==> config.mk <==
export PLATFORM = ihp-sg13g2
export DESIGN_NAME = buscador_nonce_flat
export DESIGN_NICKNAME = d
export VERILOG_FILES = /design/src/rtl/buscador_nonce_pkg.sv /design/src/rtl/buscador_nonce_if.sv /design/src/rtl/buscador_nonce_comparador_target.sv /design/src/rtl/buscador_nonce.sv /design/src/flat_wrapper.sv
export SDC_FILE = /design/constraint.sdc
export NUM_CORES = 1
export LEC_CHECK = 0
export BUFFER_PORTS_ARGS = -buffer_cell sg13g2_buf_2
export CAP_MARGIN = 20
export CORE_MARGIN = 35
export CORE_UTILIZATION = 28
export DETAILED_ROUTE_END_ITERATION = 16
export MAX_ROUTING_LAYER = Metal4
export PLACE_DENSITY = 0.5
export REMOVE_ABC_BUFFERS = 1
export SLEW_MARGIN = 20
export SYNTH_ARGS = -nofsm -noshare
export SYNTH_HDL_FRONTEND = slang
export SYNTH_SLANG_ARGS = --single-unit
==> constraint.sdc <==
create_clock -name clk -period 5.15 [get_ports clk]
set_clock_uncertainty 0.1 [all_clocks]
set_input_delay 1.03 -clock clk [delete_from_list [all_inputs] [get_ports clk]]
set_output_delay 1.03 -clock clk [all_outputs]
set_load 0.005 [all_outputs]
==> src/rtl/buscador_nonce_pkg.sv <==
// Shared widths and FSM state encoding for the nonce-search controller.
package buscador_nonce_pkg;

   localparam int unsigned BOUNTY_W = 24;
   localparam int unsigned NONCE_W  = 32;
   localparam int unsigned HASH_W   = 24;
   localparam int unsigned TARGET_W = 8;

   typedef enum logic [2:0] {
      ST_IDLE    = 3'd0,
      ST_CARGA   = 3'd1,
      ST_LANZA   = 3'd2,
      ST_ESPERA  = 3'd3,
      ST_COMPARA = 3'd4,
      ST_REPORTA = 3'd5,
      ST_PAUSA   = 3'd6,
      ST_FIN     = 3'd7
   } estado_t;

endpackage

==> src/rtl/buscador_nonce_if.sv <==
// Handshake with the external hash core: launch pulse plus operands out, done pulse plus result back.
interface buscador_nonce_if;
   import buscador_nonce_pkg::*;

   logic                hash_start;
   logic [BOUNTY_W-1:0] hash_bounty;
   logic [NONCE_W-1:0]  hash_nonce;
   logic                hash_done;
   logic [HASH_W-1:0]   hash_in;

   modport master (
      output hash_start, hash_bounty, hash_nonce,
      input  hash_done, hash_in
   );

   modport slave (
      input  hash_start, hash_bounty, hash_nonce,
      output hash_done, hash_in
   );
endinterface

==> src/rtl/buscador_nonce_comparador_target.sv <==
// Difficulty check: the two most significant hash bytes must both be below target.
module comparador_target
   import buscador_nonce_pkg::*;
(
   input  logic [HASH_W-1:0]   i_hash,
   input  logic [TARGET_W-1:0] i_target,
   output logic                o_pasa_c
);

   logic [TARGET_W-1:0] w_alto;
   logic [TARGET_W-1:0] w_medio;
   logic                w_unused_bajo;

   assign w_alto        = i_hash[HASH_W-1 -: TARGET_W];
   assign w_medio       = i_hash[HASH_W-TARGET_W-1 -: TARGET_W];
   // Low byte plays no part in the difficulty rule.
   assign w_unused_bajo = ^i_hash[HASH_W-2*TARGET_W-1:0];

   // Unsigned strict compare; target=0 can never pass.
   assign o_pasa_c = (w_alto < i_target) && (w_medio < i_target);

endmodule

==> src/rtl/buscador_nonce.sv <==
// Nonce-search controller: per entry, sweeps nonces through the hash core until one meets target.
module buscador_nonce
   import buscador_nonce_pkg::*;
#(
   parameter logic [NONCE_W-1:0] NONCE_INI = '0,
   parameter logic [NONCE_W-1:0] NONCE_MAX = '1
)(
   input  logic                clk,
   input  logic                reset_L,
   input  logic                habilitar,
   input  logic [BOUNTY_W-1:0] bounty_in,
   input  logic [TARGET_W-1:0] target,
   input  logic                fin,
   buscador_nonce_if.master    hash_bus,
   output logic                valid,
   output logic [BOUNTY_W-1:0] bounty,
   output logic [NONCE_W-1:0]  nonce_valido,
   output logic                agotado,
   output logic                ocupado
);

   estado_t             r_estado;
   estado_t             w_estado_sig;
   logic [BOUNTY_W-1:0] r_bounty;
   logic [NONCE_W-1:0]  r_nonce;
   logic [HASH_W-1:0]   r_hash;
   logic                r_hash_start;
   logic                r_valid;
   logic                r_ocupado;
   logic [NONCE_W-1:0]  r_nonce_valido;
   logic                r_agotado;
   logic                w_pasa;
   logic                w_ultimo;

   comparador_target u_comparador (
      .i_hash   (r_hash),
      .i_target (target),
      .o_pasa_c (w_pasa)
   );

   assign w_ultimo = (r_nonce == NONCE_MAX);

   // Next-state logic; the exhaustion check is taken before any increment so the nonce never wraps.
   always_comb begin
      w_estado_sig = r_estado;
      unique case (r_estado)
         ST_IDLE:    if (habilitar) w_estado_sig = ST_CARGA;
         ST_CARGA:   w_estado_sig = ST_LANZA;
         ST_LANZA:   w_estado_sig = ST_ESPERA;
         ST_ESPERA:  if (hash_bus.hash_done) w_estado_sig = ST_COMPARA;
         ST_COMPARA: w_estado_sig = (w_pasa || w_ultimo) ? ST_REPORTA : ST_LANZA;
         ST_REPORTA: w_estado_sig = ST_PAUSA;
         ST_PAUSA:   w_estado_sig = fin ? ST_FIN : ST_CARGA;
         ST_FIN:     if (!habilitar) w_estado_sig = ST_IDLE;
         default:    w_estado_sig = ST_IDLE;
      endcase
   end

   // State register.
   always_ff @(posedge clk or negedge reset_L) begin
      if (!reset_L) r_estado <= ST_IDLE;
      else          r_estado <= w_estado_sig;
   end

   // Pulse/status outputs decoded from the next state so they are registered yet coincide with the state.
   always_ff @(posedge clk or negedge reset_L) begin
      if (!reset_L) begin
         r_hash_start <= 1'b0;
         r_valid      <= 1'b0;
         r_ocupado    <= 1'b0;
      end else begin
         r_hash_start <= (w_estado_sig == ST_LANZA);
         r_valid      <= (w_estado_sig == ST_REPORTA);
         r_ocupado    <= (w_estado_sig != ST_IDLE);
      end
   end

   // Operand, nonce counter and result registers.
   always_ff @(posedge clk or negedge reset_L) begin
      if (!reset_L) begin
         r_bounty       <= '0;
         r_nonce        <= '0;
         r_hash         <= '0;
         r_nonce_valido <= '0;
         r_agotado      <= 1'b0;
      end else begin
         if (r_estado == ST_CARGA) begin
            r_bounty <= bounty_in;
            r_nonce  <= NONCE_INI;
         end
         if ((r_estado == ST_ESPERA) && hash_bus.hash_done) begin
            r_hash <= hash_bus.hash_in;
         end
         if (r_estado == ST_COMPARA) begin
            if (w_pasa) begin
               r_nonce_valido <= r_nonce;
               r_agotado      <= 1'b0;
            end else if (w_ultimo) begin
               r_nonce_valido <= NONCE_MAX;
               r_agotado      <= 1'b1;
            end else begin
               r_nonce <= r_nonce + NONCE_W'(1);
            end
         end
      end
   end

   assign hash_bus.hash_start  = r_hash_start;
   assign hash_bus.hash_bounty = r_bounty;
   assign hash_bus.hash_nonce  = r_nonce;
   assign valid                = r_valid;
   assign bounty               = r_bounty;
   assign nonce_valido         = r_nonce_valido;
   assign agotado              = r_agotado;
   assign ocupado              = r_ocupado;

endmodule
==> src/flat_wrapper.sv <==
// flat-port wrapper written by rule: the top's interface ports become plain ports
module buscador_nonce_flat import buscador_nonce_pkg::*;
#(
   parameter logic [NONCE_W-1:0] NONCE_INI = '0,
   parameter logic [NONCE_W-1:0] NONCE_MAX = '1
)
  (clk, reset_L, habilitar, bounty_in, target, fin, valid, bounty, nonce_valido, agotado, ocupado, hash_bus_hash_start, hash_bus_hash_bounty, hash_bus_hash_nonce, hash_bus_hash_done, hash_bus_hash_in);
  buscador_nonce_if hash_bus_i ();
  input  logic clk;
  input  logic reset_L;
  input  logic habilitar;
  input  logic [BOUNTY_W-1:0] bounty_in;
  input  logic [TARGET_W-1:0] target;
  input  logic fin;
  output logic valid;
  output logic [BOUNTY_W-1:0] bounty;
  output logic [NONCE_W-1:0] nonce_valido;
  output logic agotado;
  output logic ocupado;
  output wire logic [$bits(hash_bus_i.hash_start)-1:0] hash_bus_hash_start;
  output wire logic [$bits(hash_bus_i.hash_bounty)-1:0] hash_bus_hash_bounty;
  output wire logic [$bits(hash_bus_i.hash_nonce)-1:0] hash_bus_hash_nonce;
  input wire logic [$bits(hash_bus_i.hash_done)-1:0] hash_bus_hash_done;
  input wire logic [$bits(hash_bus_i.hash_in)-1:0] hash_bus_hash_in;
  assign hash_bus_hash_start = hash_bus_i.hash_start;
  assign hash_bus_hash_bounty = hash_bus_i.hash_bounty;
  assign hash_bus_hash_nonce = hash_bus_i.hash_nonce;
  assign hash_bus_i.hash_done = hash_bus_hash_done;
  assign hash_bus_i.hash_in = hash_bus_hash_in;
  buscador_nonce #(.NONCE_INI(NONCE_INI), .NONCE_MAX(NONCE_MAX)) u_core (.clk(clk), .reset_L(reset_L), .habilitar(habilitar), .bounty_in(bounty_in), .target(target), .fin(fin), .hash_bus(hash_bus_i), .valid(valid), .bounty(bounty), .nonce_valido(nonce_valido), .agotado(agotado), .ocupado(ocupado));
endmodule
==> results_dict.tcl <==
set metrics [dict create \
    clock_latency_ns 0.30 \
    grtUsageTotal 0.0710 \
    synth_cell_types 36 \
    place_congestion 0.743 \
    ir_drop_mv 4.48 \
    clkSinkCount 111 \
    final-setup-viol-count 0 \
    final_common_cell "buf_2" \
    hpwl_microns 21500 \
    final_core_util 0.351 \
    fanout_violations 1 \
    wire_per_inst_microns 35.8 \
    gr-usage-metal3 0.0896 \
    grt_util_metal2 0.119 \
    die_x_microns 257 \
    fp-row-count 48 \
    io_pins 177 \
    worstSetupPathType "in2reg" \
    fmax_mhz 328 \
    vias 4501 \
    cts_tree "built" \
    hold_class "reg2reg" \
    p_seq_frac 0.533 \
    p_switching_mw 0.727 \
    max_slew_margin 0.860 \
    layout_common_cells "buf_2 (168), dfrbpq_1 (111), buf_1 (53)" \
    drive_above_1_share 0.270 \
    clockPowerShare 0.227 \
    ys_ff_latch 111 \
    crit_path_end_kind "flip-flop" \
    rsz0062_at_grt "false" \
    antenna_found_initial 0 \
    ant_nets 0 \
    place_ws_ns 1.77 \
    core_sq_mm 0.0339 \
    taps 0 \
    gr-total-overflow 0 \
    pwr_density_cell_mw_per_mm2 265 \
    p_total_mw 3.15 \
    fin_crit_sh 0.591 \
    place_area_sq_mm 0.0111 \
    wl_metal2_microns 13400 \
    synthDominantCellAreaShare 0.556 \
    die-area_sq_mm 0.0660 \
    worstMarginPinSlew_ns 0.352 \
    grt_pass1_vias 4898 \
    grt_busiest_layer "Metal2" \
    drc 0 \
    yosysWarnings 1 \
    port_buffers 168 \
    syn_area_per_cell_sq_um 17.8 \
    grt_max_degree 17 \
    pwr-share-comb 0.240 \
    violations "fanout limit" \
    dp_cells 712 \
    arrival_ns 3.10 \
    required_ns 5.20 \
    use_metal4 0 \
    final-hold-violation-count 0 \
    clockBufferDepth 2 \
    diodes 0 \
    cts_inserted_buffers 17 \
    synthFlopType "dfrbpq_1" \
    root_buffer "buf_8" \
    critPathMaxFanout 8 \
    area_delta_synth_final_pct 21.6 \
    metal3_length_microns 12600 \
    final_max_slew_viol_count 0 \
    metal4_length_microns 173 \
    final_cells 730 \
    path_clk_slew_ns 0.03 \
    startpoint_type "primary input" \
    yosysTopAreaCell "dfrbpq_1" \
    final_area_sq_mm 0.0119 \
    leakagePower_nw 1440 \
    status "finished with violations" \
    intPower_mw 2.42 \
    synth_cells 549 \
    via_per_inst 6.17 \
    min_from "u_core.agotado$_DFFE_PN0P_" \
    r2r_start "u_core.r_hash[11]$_DFFE_PN0P_" \
    cts_resized 0 \
    seq_area_frac_synth 0.556 \
    die_h_microns 257 \
    wl_microns 26100 \
    cts_hold_buffers 0 \
    setup_ws_ns 2.11 \
    grt_pass1_wl_microns 37600 \
    final.setup.tns_ns 0 \
    fin_nets 792 \
    synth_area_sq_mm 0.00979 \
    crit_start "target[3]" \
    drtIter0Drc 196 \
    finalCriticalPeriod_ns 3.04 \
    holdWs_ns 0.211 \
    postCtsSetupRepairBufs 0 \
    cts_htree_levels 4 \
    initial_utilization 0.289 \
    sw_frac_of_total 0.231 \
    drv_cap 0 \
    synth_area_leaders "dfrbpq_1 (56%), mux2_1 (6.9%), a21oi_1 (4.2%)" \
    first_pass_iters 4 \
]
-- area by class of cell --
class	count	area [sq um]
Fill cell	2208	22000
Sequential cell	111	5440
Clock inverter	1	5.44
Multi-Input combinational cell	331	3530
Inverter	49	274
Clock buffer	17	749
Timing Repair Buffer	221	1910
-- critical path, cell delays in order --
cell and delay (ns):
buf_2 0.09, inv_4 0.03, a221oi_1 0.17, a221oi_1 0.18, a21o_1 0.15, a21o_1 0.13, a221oi_1 0.33, buf_1 0.23
buf_1 0.17, buf_1 0.19, buf_1 0.17, nor2_1 0.06, a221oi_1 0.16
-- path summary, 6_finish.rpt --
check | to | slack (ns) | cells past startpoint
max | u_core.hash_bus.hash_nonce[2]$_DFF_PN0_ | 2.11 | 13
min | u_core.agotado$_DFFE_PN0P_ | 0.21 | 2
max reg2reg | u_core.hash_bus.hash_nonce[2]$_DFF_PN0_ | 2.74 | 11
min reg2reg | u_core.agotado$_DFFE_PN0P_ | 0.21 | 2
max in group asynchronous | u_core.bounty[19]$_DFFE_PN0P_ | 2.99 | 5
min in group asynchronous | u_core.nonce_valido[11]$_DFFE_PN0P_ | 0.86 | 1
-- registers in the layout, indices dropped and copies added (netlist names) --
signal / cells
u_core.agotado: 1
u_core.bounty: 24
u_core.hash_bus.hash_nonce: 32
u_core.hash_bus.hash_start: 1
u_core.nonce_valido: 32
u_core.ocupado: 1
u_core.r_estado: 3
u_core.r_hash: 16
u_core.valid: 1
-- cell usage after synthesis, types with 2 or more instances --
master	number
buf_2	11
a22oi_1	4
nand4_1	5
nand3_1	12
nor3_1	43
a221oi_1	24
or2_1	10
nor2b_1	8
or3_1	4
nor4_1	7
a21oi_1	45
a21o_1	6
buf_1	40
and2_1	7
or2_2	2
o21ai_1	31
nor2_2	2
nor2_1	20
nand2b_1	25
inv_1	47
nand2_1	26
buf_8	6
nor4_2	2
and3_1	4
mux2_1	37
dfrbpq_1	111
-- power groups by stage --
| stage | combinational (mW) | sequential [mW] | clock, mW |
|---|---|---|---|
| global placement | 0.774 | 1.68 | 0 |
| global route | 0.845 | 1.71 | 0.761 |
| finish | 0.757 | 1.68 | 0.714 |
| detailed placement | 0.778 | 1.69 | 0 |
| floorplan | 0.356 | 1.68 | 0 |
| CTS | 0.784 | 1.68 | 0.730 |
-- cells by family (layout without fill, tap and decap cells) --
family,count (synthesis),in the layout,synth area share
buffers and inverters,107,288,0.0838
AND/OR/NAND/NOR,184,184,0.174
flip-flops,111,111,0.556
AO/OA/AOI/OAI,110,110,0.118
multiplexers,37,37,0.0686
-- per-layer routing --
metal | vias up | part of all wire
Metal2 | 2126 | 0.51
Metal1 | 2329 | -
Metal5 | - | 0
Metal3 | 46 | 0.48
Metal4 | 0 | 0.0066
No activity file was read; power rests on OpenSTA's default activity.
